===== src/rtl/microsequencer_if.sv =====
// Microsequencer bus: control-register fields in, microstore address and strobes out.
interface microsequencer_if #(
    parameter int unsigned AW = 8
);
    logic [2:0]    ns;
    logic          sts;
    logic          inv;
    logic [AW-1:0] pipe_addr;
    logic [AW-1:0] enc_addr;
    logic          wait_mfc;
    logic          mfc;
    logic [AW-1:0] uaddr;
    logic [1:0]    m;
    logic          cr_ld;
    logic          stall;
    logic          tmo_err;

    modport master (
        output ns, sts, inv, pipe_addr, enc_addr, wait_mfc, mfc,
        input  uaddr, m, cr_ld, stall, tmo_err
    );

    modport slave (
        input  ns, sts, inv, pipe_addr, enc_addr, wait_mfc, mfc,
        output uaddr, m, cr_ld, stall, tmo_err
    );
endinterface


===== src/rtl/microsequencer.sv =====
// Microprogram sequencer: selects the next microaddress, stalls on memory waits and
// diverts to a fault handler when memory completion never arrives.
module microsequencer #(
    parameter int unsigned   AW         = 8,
    parameter logic [AW-1:0] RESET_ADDR = '0,
    parameter logic [AW-1:0] FAULT_ADDR = AW'(8'hFF),
    parameter int unsigned   TMO        = 15
) (
    input logic            clk,
    input logic            reset_n,
    microsequencer_if.slave bus
);

    typedef enum logic [1:0] {StInit, StRun, StWait} state_e;

    // Last WAIT cycle count before the fault branch is taken.
    localparam logic [7:0] TmoLast = 8'(TMO - 1);

    state_e        state_q, state_d;
    logic [AW-1:0] uaddr_q, uaddr_d;
    logic [7:0]    cnt_q, cnt_d;
    logic          tmo_q, tmo_d;
    logic          s;
    logic [1:0]    m;
    logic [AW-1:0] cand;
    logic          cr_ld;
    logic          stall;

    assign s = bus.sts ^ bus.inv;

    // Next-address mux select decoded from the ns field and effective status.
    always_comb begin
        m = 2'b00;
        case (bus.ns)
            3'b000:  m = 2'b00;
            3'b001:  m = 2'b01;
            3'b010:  m = 2'b10;
            3'b011:  m = 2'b11;
            3'b100:  m = s ? 2'b10 : 2'b00;
            3'b101:  m = s ? 2'b10 : 2'b11;
            3'b110:  m = s ? 2'b00 : 2'b11;
            default: m = 2'b01;
        endcase
    end

    // Candidate next microaddress for the selected source.
    always_comb begin
        cand = uaddr_q;
        case (m)
            2'b00:   cand = bus.enc_addr;
            2'b01:   cand = RESET_ADDR;
            2'b10:   cand = bus.pipe_addr;
            default: cand = uaddr_q + AW'(1);
        endcase
    end

    // Sequencing FSM: next state, address, wait counter, strobes.
    always_comb begin
        state_d = state_q;
        uaddr_d = uaddr_q;
        cnt_d   = cnt_q;
        tmo_d   = tmo_q;
        cr_ld   = 1'b0;
        stall   = 1'b0;
        case (state_q)
            StInit: begin
                cr_ld   = 1'b1;
                state_d = StRun;
            end
            StRun: begin
                if (bus.wait_mfc && !bus.mfc) begin
                    stall   = 1'b1;
                    cnt_d   = '0;
                    state_d = StWait;
                end else begin
                    uaddr_d = cand;
                    cr_ld   = 1'b1;
                end
            end
            StWait: begin
                // Completion takes priority over a coincident timeout.
                if (bus.mfc) begin
                    uaddr_d = cand;
                    cr_ld   = 1'b1;
                    state_d = StRun;
                end else if (cnt_q == TmoLast) begin
                    uaddr_d = FAULT_ADDR;
                    tmo_d   = 1'b1;
                    cr_ld   = 1'b1;
                    stall   = 1'b1;
                    state_d = StRun;
                end else begin
                    stall = 1'b1;
                    cnt_d = cnt_q + 8'd1;
                end
            end
            default: state_d = StInit;
        endcase
    end

    // State registers with asynchronous reset.
    always_ff @(posedge clk or negedge reset_n) begin
        if (!reset_n) begin
            state_q <= StInit;
            uaddr_q <= RESET_ADDR;
            cnt_q   <= '0;
            tmo_q   <= 1'b0;
        end else begin
            state_q <= state_d;
            uaddr_q <= uaddr_d;
            cnt_q   <= cnt_d;
            tmo_q   <= tmo_d;
        end
    end

    // Strobes are forced low while reset is held, even though the FSM sits in INIT.
    assign bus.cr_ld   = cr_ld & reset_n;
    assign bus.stall   = stall & reset_n;
    assign bus.m       = m;
    assign bus.uaddr   = uaddr_q;
    assign bus.tmo_err = tmo_q;

endmodule

===== src/flat_wrapper.sv =====
// flat-port wrapper written by rule: the top's interface ports become plain ports
module microsequencer_flat 
#(
    parameter int unsigned   AW         = 8,
    parameter logic [AW-1:0] RESET_ADDR = '0,
    parameter logic [AW-1:0] FAULT_ADDR = AW'(8'hFF),
    parameter int unsigned   TMO        = 15
)
  (clk, reset_n, bus_ns, bus_sts, bus_inv, bus_pipe_addr, bus_enc_addr, bus_wait_mfc, bus_mfc, bus_uaddr, bus_m, bus_cr_ld, bus_stall, bus_tmo_err);
  microsequencer_if #(.AW(AW)) bus_i ();
  input logic clk;
  input logic reset_n;
  input wire logic [$bits(bus_i.ns)-1:0] bus_ns;
  input wire logic [$bits(bus_i.sts)-1:0] bus_sts;
  input wire logic [$bits(bus_i.inv)-1:0] bus_inv;
  input wire logic [$bits(bus_i.pipe_addr)-1:0] bus_pipe_addr;
  input wire logic [$bits(bus_i.enc_addr)-1:0] bus_enc_addr;
  input wire logic [$bits(bus_i.wait_mfc)-1:0] bus_wait_mfc;
  input wire logic [$bits(bus_i.mfc)-1:0] bus_mfc;
  output wire logic [$bits(bus_i.uaddr)-1:0] bus_uaddr;
  output wire logic [$bits(bus_i.m)-1:0] bus_m;
  output wire logic [$bits(bus_i.cr_ld)-1:0] bus_cr_ld;
  output wire logic [$bits(bus_i.stall)-1:0] bus_stall;
  output wire logic [$bits(bus_i.tmo_err)-1:0] bus_tmo_err;
  assign bus_i.ns = bus_ns;
  assign bus_i.sts = bus_sts;
  assign bus_i.inv = bus_inv;
  assign bus_i.pipe_addr = bus_pipe_addr;
  assign bus_i.enc_addr = bus_enc_addr;
  assign bus_i.wait_mfc = bus_wait_mfc;
  assign bus_i.mfc = bus_mfc;
  assign bus_uaddr = bus_i.uaddr;
  assign bus_m = bus_i.m;
  assign bus_cr_ld = bus_i.cr_ld;
  assign bus_stall = bus_i.stall;
  assign bus_tmo_err = bus_i.tmo_err;
  microsequencer #(.AW(AW), .RESET_ADDR(RESET_ADDR), .FAULT_ADDR(FAULT_ADDR), .TMO(TMO)) u_core (.clk(clk), .reset_n(reset_n), .bus(bus_i));
endmodule

===== config.mk =====
export PLATFORM = asap7
export DESIGN_NAME = microsequencer_flat
export DESIGN_NICKNAME = d
export VERILOG_FILES = /design/src/rtl/microsequencer_if.sv /design/src/rtl/microsequencer.sv /design/src/flat_wrapper.sv
export SDC_FILE = /design/constraint.sdc
export NUM_CORES = 1
export LEC_CHECK = 0
export BUFFER_PORTS_ARGS = -buffer_cell BUFx2_ASAP7_75t_R
export CORE_ASPECT_RATIO = 0.75
export CORE_MARGIN = 1.2
export CORE_UTILIZATION = 40
export CORNER = TC
export DETAILED_ROUTE_END_ITERATION = 10
export GPL_TIMING_DRIVEN = 0
export PLACE_DENSITY_LB_ADDON = 0.05
export SYNTH_ARGS = -nofsm -noshare
export SYNTH_HDL_FRONTEND = slang
export SYNTH_SLANG_ARGS = --single-unit
export TNS_END_PERCENT = 20

===== constraint.sdc =====
# times in ps, capacitances in fF
create_clock -name clk -period 636 [get_ports clk]
set_clock_uncertainty 15 [all_clocks]
set_input_delay 63.6 -clock clk [delete_from_list [all_inputs] [get_ports clk]]
set_output_delay 63.6 -clock clk [all_outputs]
set_load 1 [all_outputs]

==> results of run 1 <==
-- sequential cells by signal, summed over array words and instances (netlist names) --
register            flops
u_core.bus.tmo_err      1
u_core.bus.uaddr        8
u_core.cnt_q            8
u_core.state_q          2
-- cells by family (layout without fill, tap and decap cells) --
| group | Yosys count | in the layout |
|---|---|---|
| XOR/XNOR | 9 | 9 |
| other | 1 | 19 |
| buffers and inverters | 27 | 66 |
| flip-flops | 19 | 19 |
| AND/OR/NAND/NOR | 51 | 51 |
| AO/OA/AOI/OAI | 42 | 42 |
-- worst max-delay path, stage by stage, from the launching register on --
cell	delay [ps]
DFFASRHQNx1	82
AND5x1	51
AO211x2	43
OA21x2	28
AND2x2	20
BUFx2	18
-- layout make-up --
type / count / area share (%)
flip-flops and latches: 19 / 28.5
clock buffers: 4 / 1.68
plain buffers: 5 / 1.44
repair buffers: 35 / 10.1
multi-input cells: 102 / 46.0
inverters: 22 / 3.81
tie cells: 19 / 3.29
well taps: 44 / 5.08
-- placed cells by master (no fill, tap or decap), drive strengths merged, types with 4 or more instances in the layout --
master and count:
BUF 44, INV 22, DFFASRHQN 19, TIEHI 19, AND2 11, OA21 8, OR3 8, AND3 8
AO21 6, OA211 6, AO221 6, OA22 6, OR4 5, NAND2 5, XOR2 5, XNOR2 4
-- where the power goes --
| group | switching (mW) | internal (mW) | total, mW | leakage, nW |
|---|---|---|---|---|
| combinational | 0.0304 | 0.0365 | 0.0669 | 13.1 |
| clock | 0.0121 | 0.0115 | 0.0236 | 0.512 |
| sequential | 0.0106 | 0.0415 | 0.0520 | 3.09 |
| total | 0.0531 | 0.0894 | 0.143 | 16.7 |
-- worst min-delay path by stage --
stage / end / slack, ps / cells after the start
2_1_floorplan: u_core.bus.tmo_err / 27 / 0
3_3_place_gp: u_core.bus.tmo_err / 53 / 2
3_5_place_dp: u_core.bus.tmo_err / 53 / 2
4_1_cts: u_core.cnt_q[0] / 7 / 1
5_1_grt: u_core.cnt_q[0] / 7 / 1
6_report: u_core.state_q[0] / 6 / 1
-- stage by stage --
| step | cell area (um2) | cells |
|---|---|---|
| final | 25.2 | 250 |
| after global routing | 25.2 | 250 |
| after CTS | 25.2 | 250 |
| after detailed placement | 24.8 | 246 |
| after global placement | 24.8 | 246 |
| after floorplan | 21.0 | 167 |
-- metal layers --
layer  GRT usage, %  up-vias
M1                -      626
M2             14.9      888
M3             9.93      103
M4             2.42       20
M5             1.81        0
M6                0        0
M7                0        -
==> impl_metrics.yaml, run 1 <==
status:
  outcome: "finished, final reports clean"
worst_setup_path:
  r2r_cells: 5
  worstSetupPathType: "register to output pin"
  worstPathRequired_ps: 557
  r2r-start: "u_core.bus.uaddr[0]"
  timing.rr.end: "u_core.bus.uaddr[7]"
  startpoint: "u_core.cnt_q[0]"
  crit_end: "bus_cr_ld"
  worstPathMaxFanout: 6
  critPathCaptureType: "output pin"
  cp-start-kind: "register"
  critPathArrivalTime_ps: 291
  r2r_slack_ps: 332
timing:
  fmax_mhz: 2710
  finalSetupTns_ps: 0
  setup_viol: 0
  slew_viol_final: 0
  grt_setup_unrepaired: "no"
  fin_crit_ps: 369
  timing.final.crit_share_pct: 58.0
  timing.final.ws_setup_ps: 267
  tightest_slew_ps: 93.9
  finalHoldViolCount: 0
  holdWs_ps: 6.42
  slew_headroom_pct: 70.7
logic_synthesis:
  synth_top_area_cell: "DFFASRHQNx1"
  synthFlopType: "DFFASRHQNx1"
  async_reset_ff_share_pct: 100
  synth_commonest_cells: "INVx1, DFFASRHQNx1, AND2x2"
  yosys-top-cells-area: "DFFASRHQNx1, AND2x2, INVx1"
  avgSynthCellArea_um2: 0.136
  syn_area_um2: 20.2
  synth_compound_area_share_pct: 26.3
  synthDistinctLibCells: 27
  synthXorXnorAreaFrac_pct: 7.15
  synth.top_cell.area_share_pct: 35.7
  yosys_warnings: 1
  syn_inst: 149
  ys_seq_area_share_pct: 35.7
  synth_comb_area_leader: "compound AO/OA/AOI/OAI gates"
  yosys.area_share.simple_pct: 24.1
  yosysMostFrequentCell: "INVx1"
  yosys_register_bits: 19
  synth_fa_ha_area_share_pct: 0
pwr:
  p_leak_nw: 16.7
  peakVddDrop_mv: 1.73
  report.power.total_mw: 0.143
  power.density_mw_per_mm2: 5650
drt:
  wl_m4_um: 40
  m3_wirelength_um: 182
  m2_length_um: 191
  antenna_left: 0
  wl_per_cell_um: 1.74
  detail_route.iter0.violations: 43
  vias_per_cell: 6.55
  drt_wl_total_um: 434
  dr.pass1.iters: 2
  top_layer: "M5"
  drc: 0
  vias: 1637
clock_tree:
  clockBufferDepth: 2
  cts_hold_buf: 0
  cts_root_buf: "BUFx2"
  clk_latency_ps: 48
  postCtsSetupBuffers: 0
  clk_pin_slew_ps: 38
  postCtsResizedCells: 0
  cts_tree: "done"
  clkSinkCount: 19
  cts_made_buffers: 3
  cts_max_level: 1
finish:
  antenna_cells: 0
  final_core_util_pct: 52.1
  fill_cells: 272
  syn_to_final_growth_pct: 25.0
  drive_gt1_share_pct: 43.2
  multi_input_comb_area_um2: 11.6
  seq_area_um2: 7.20
  finalNetCount: 232
die:
  io_pins: 38
  die-area_um2: 90.7
  core-area_um2: 48.4
  num_rows: 22
  die_y_um: 8.55
  start_util_pct: 41.7
  die_x_um: 10.6
worst_hold_path:
  min_path_type: "input pin to asynchronous set/reset pin"
flow_run:
  drv_cap: 0
grt:
  first_global_vias: 1523
  overflow: 0
  grt_use_total_pct: 5.90
  grt_max_degree: 22
  grt_pass1_wl_um: 707
place:
  place.gp.congestion: 0.543
  dp_worst_setup_slack_ps: 325
  hpwl_um: 331
  port_buffers: 35
Power figures use the tool's default switching activity.
==> run 2, diff against run 1 <==
==> constraint.sdc (replaced) <==
# times in ps, capacitances in fF
create_clock -name clk -period 360 [get_ports clk]
set_clock_uncertainty 15 [all_clocks]
set_input_delay 36 -clock clk [delete_from_list [all_inputs] [get_ports clk]]
set_output_delay 36 -clock clk [all_outputs]
set_load 1 [all_outputs]
==> run 2 against run 1 <==
Effect of this change:
- setup slack worse by 250 ps
- die area unchanged
- sequential share of layout area down 0.16 points
- clock power up 77%
- combinational power up 78%
- clock-buffer cell count unchanged
- non-clock buffer count up 2
- critical path depth unchanged
- largest cell class unchanged
==> impl_metrics.yaml, run 2 (synthesized netlist as in run 1, its figures left out) <==
timing:
  finalHoldViolCount: 0
  finalSetupTns_ps: 0
  tightest_slew_ps: 86.8
  slew_headroom_pct: 72.9
  slew_viol_final: 0
  grt_setup_unrepaired: "no"
  fin_crit_ps: 341
  fmax_mhz: 2940
  holdWs_ps: 8.85
  timing.final.crit_share_pct: 94.6
  setup_viol: 0
worst_setup_path:
  slowest_stage: "DFFASRHQNx1"
  cp-start-kind: "register"
  worstSetupPathType: "register to output pin"
  r2r-start: "u_core.bus.uaddr[0]"
  timing.rr.end: "u_core.bus.uaddr[7]"
  path_cells: "AND5x1 -> AO211x2 -> OA21x2 -> AND2x2 -> BUFx2"
  cpPeakStageDelay_ps: 82
  worstPathMaxFanout: 6
  r2r_cells: 5
  critPathArrivalTime_ps: 290
  critPathCaptureType: "output pin"
  worstPathRequired_ps: 309
  r2r_slack_ps: 56
die:
  io_pins: 38
  die_x_um: 10.6
  core-area_um2: 48.4
  num_rows: 22
  die_y_um: 8.55
  start_util_pct: 41.7
  die-area_um2: 90.7
drt:
  drt_wl_total_um: 442
  wl_per_cell_um: 1.75
  dr.pass1.iters: 2
  drc: 0
  antenna_left: 0
  vias: 1658
  vias_per_cell: 6.58
  detail_route.iter0.violations: 69
place:
  hpwl_um: 331
  place.gp.congestion: 0.543
  port_buffers: 35
finish:
  layout_commonest_cell: "BUFx2"
  antenna_cells: 0
  syn_to_final_growth_pct: 25.7
  drive_gt1_share_pct: 43.8
  finalNetCount: 234
  final_cell_mix: "BUFx2, INVx1, DFFASRHQNx1, TIEHIx1, AND2x2"
  final_core_util_pct: 52.4
flow_run:
  drv_cap: 0
clock_tree:
  cts_hold_buf: 2
  postCtsResizedCells: 0
  cts_max_level: 1
  clkSinkCount: 19
  cts_root_buf: "BUFx2"
  cts_made_buffers: 3
  cts_tree: "done"
  clk_latency_ps: 48
  postCtsSetupBuffers: 0
  clk_pin_slew_ps: 38
  clockBufferDepth: 2
grt:
  grt_pass1_wl_um: 713
  grt_max_degree: 20
  overflow: 0
  first_global_vias: 1530
  grt_use_total_pct: 5.97
worst_hold_path:
  min_path_type: "input pin to register"
  holdPathStages: 3
  holdCritStartpoint: "bus_enc_addr[0]"
  hold-path-endpoint: "u_core.bus.uaddr[0]"
pwr:
  power.density_mw_per_mm2: 9960
  p_leak_nw: 16.9
  peakVddDrop_mv: 3.08
status:
  outcome: "finished, final reports clean"
==> run 2: changes by cell type in the layout (fill, tap and decap cells not counted), sizes merged <==
cell  delta
BUF      +2
==> run 2: worst max-delay path by stage <==
stage,from,endpoint,slack (ps)
6_report,u_core.cnt_q[0],bus_cr_ld,19
5_1_grt,u_core.cnt_q[0],bus_cr_ld,8
4_1_cts,u_core.cnt_q[0],bus_cr_ld,17
3_5_place_dp,u_core.bus.uaddr[0],u_core.bus.uaddr[7],61
3_3_place_gp,u_core.bus.uaddr[0],u_core.bus.uaddr[7],64
2_1_floorplan,u_core.bus.uaddr[0],u_core.bus.uaddr[7],76
==> run 2: report_power, final <==
part	internal, mW	switching [mW]
Combinational	0.0647	0.0543
Clock	0.0202	0.0215
Sequential	0.0733	0.0187
Total	0.158	0.0945
==> run 2: worst max-delay path, delay by kind of cell, from the launching register on <==
kind / cells / cell delay [ps]
DFF: 1 / 82
buffers and inverters: 1 / 18
AOI/OAI and AO/OA: 2 / 71
and+or+nand+nor: 2 / 71
==> run 2: per-layer routing <==
layer,vias to the layer above,wire length [um],GRT usage (%)
M6,0,0,0
M1,630,-,-
M5,0,19,1.81
M3,104,185,10.1
M7,-,0,0
M2,904,196,15.1
M4,20,41,2.46
==> run 2: metrics by stage <==
stage,instances,setup WS [ps],power [mW],instance area [um2]
after floorplan,167,76.0,0.181,21.0
after global placement,246,64.5,0.210,24.8
after detailed placement,246,60.7,0.212,24.8
after CTS,252,16.5,0.254,25.4
after global routing,252,7.79,0.263,25.4
final,252,19.5,0.253,25.4
==> run 2: cell type report <==
class | instances | area, um2
timing repair buffer | 37 | 2.70
tap | 44 | 1.28
tie | 19 | 0.831
fill | 273 | 23.1
sequential | 19 | 7.20
clock buffer | 4 | 0.423
inverter | 22 | 0.962
buffer | 5 | 0.365
multi-input combinational | 102 | 11.6
==> run 3, diff against run 2 <==
==> constraint.sdc (replaced) <==
# times in ps, capacitances in fF
create_clock -name clk -period 424 [get_ports clk]
set_clock_uncertainty 15 [all_clocks]
set_input_delay 42.4 -clock clk [delete_from_list [all_inputs] [get_ports clk]]
set_output_delay 42.4 -clock clk [all_outputs]
set_load 1 [all_outputs]
==> run 3 against run 2 <==
Effect of this change:
- setup slack gained 57 ps
- critical path type unchanged
- critical endpoint unchanged
- first-iteration DRC count down 14%
- highest routed layer unchanged
- via count decreased by 1.3%
- cell count down 0.40%
- hold slack lost 8.3 ps
- register-to-register slack better by 65 ps
- die area is the same
- sequential power fell by 15%
==> impl_metrics.yaml, run 3 (synthesized netlist as in run 1, its figures left out) <==
clock_tree:
  cts_root_buf: "BUFx2"
  cts_max_level: 1
  postCtsSetupBuffers: 0
  clk_pin_slew_ps: 37
  clockBufferDepth: 2
  clkSinkCount: 19
  clk_latency_ps: 47
  cts_tree: "done"
  cts_made_buffers: 3
pwr:
  power.density_mw_per_mm2: 8450
  report.power.total_mw: 0.214
  p_leak_nw: 16.8
  peakVddDrop_mv: 2.59
grt:
  m3_usage_pct: 9.93
  grt_use_total_pct: 5.91
  grt_pass1_wl_um: 708
  top_usage_layer: "M2"
  grt_util_m4_pct: 2.42
  use_m2_pct: 14.9
  first_global_vias: 1527
  overflow: 0
  grt_max_degree: 22
timing:
  finalSetupTns_ps: 0
  slew_headroom_pct: 70.4
  finalHoldViolCount: 0
  holdWs_ps: 0.518
  slew_viol_final: 0
  tightest_slew_ps: 94.7
  fmax_mhz: 2880
  grt_setup_unrepaired: "no"
  setup_viol: 0
  fin_crit_ps: 347
  timing.final.crit_share_pct: 81.9
drt:
  dr.pass1.iters: 2
  antenna_left: 0
  vias: 1637
  wl_per_cell_um: 1.74
  detail_route.iter0.violations: 59
  drt_wl_total_um: 436
  drc: 0
  vias_per_cell: 6.52
worst_setup_path:
  worstSetupPathType: "register to output pin"
  worstPathMaxFanout: 6
  critPathCaptureType: "output pin"
  critPathArrivalTime_ps: 290
  worstPathRequired_ps: 367
  r2r_cells: 5
  cp-start-kind: "register"
finish:
  stdcell_count: 251
  final_cell_mix: "BUFx2, INVx1, DFFASRHQNx1, TIEHIx1, AND2x2"
  antenna_cells: 0
  finalNetCount: 233
  final_area_um2: 25.3
  syn_to_final_growth_pct: 25.3
  drive_gt1_share_pct: 43.5
  layout_commonest_cell: "BUFx2"
die:
  die_y_um: 8.55
  die_x_um: 10.6
  io_pins: 38
  start_util_pct: 41.7
  num_rows: 22
  core-area_um2: 48.4
  die-area_um2: 90.7
place:
  place.gp.congestion: 0.543
  placedCellCount: 246
  hpwl_um: 331
  port_buffers: 35
  dpl-instance-area_um2: 24.8
worst_hold_path:
  min_path_type: "input pin to asynchronous set/reset pin"
status:
  outcome: "finished, final reports clean"
flow_run:
  drv_cap: 0
==> run 3: path summary, 6_finish.rpt <==
path                                     startpoint                   to  slack (ps)
worst max-delay path                u_core.cnt_q[0]            bus_cr_ld          77
worst min-delay path                        reset_n    u_core.state_q[0]         0.5
worst max register to register  u_core.bus.uaddr[0]  u_core.bus.uaddr[7]         120
worst min register to register   u_core.bus.tmo_err   u_core.bus.tmo_err          50
max in group asynchronous                   reset_n  u_core.bus.uaddr[1]         368
min in group clk                    bus_enc_addr[0]  u_core.bus.uaddr[0]          16
==> run 3: metal layers <==
layer	vias to the layer above	wire length, um
M7	-	0
M4	22	42
M3	103	183
M1	628	-
M6	0	0
M5	0	20
M2	884	190
==> run 3: report_power, final <==
part / switching (mW) / internal [mW] / total [mW]
clock: 0.0178 / 0.0172 / 0.0350
sequential: 0.0159 / 0.0622 / 0.0781
combinational: 0.0459 / 0.0548 / 0.101
total: 0.0796 / 0.134 / 0.214
==> run 3: through the flow <==
step / util (%) / setup WS (ps)
after floorplan: - / 140
after detailed placement: 51.2 / 125
final: 52.3 / 76.9
after CTS: 52.3 / 73.3
after global placement: 51.2 / 128
after global routing: 52.3 / 64.6
==> run 3: final cells by class <==
cell class / instances / area [um2]
plain buffers: 5 / 0.365
clock buffers: 4 / 0.423
fillers: 271 / 23.1
inverters: 22 / 0.962
multi-input cells: 102 / 11.6
flip-flops and latches: 19 / 7.20
well taps: 44 / 1.28
tie cells: 19 / 0.831
repair buffers: 36 / 2.62
==> run 3: worst max-delay path: stages (launching register included) <==
cell and delay [ps]:
DFFASRHQNx1 82, AND5x1 51, AO211x2 43, OA21x2 28
AND2x2 20, BUFx2 18
==> run 3: timing repair <==
| action | 4_1_cts | 5_1_grt |
|---|---|---|
| hold buffers | 1 | 0 |
| endpoints found under the hold margin | 19 | 0 |
| gates resized for setup | 0 | 0 |
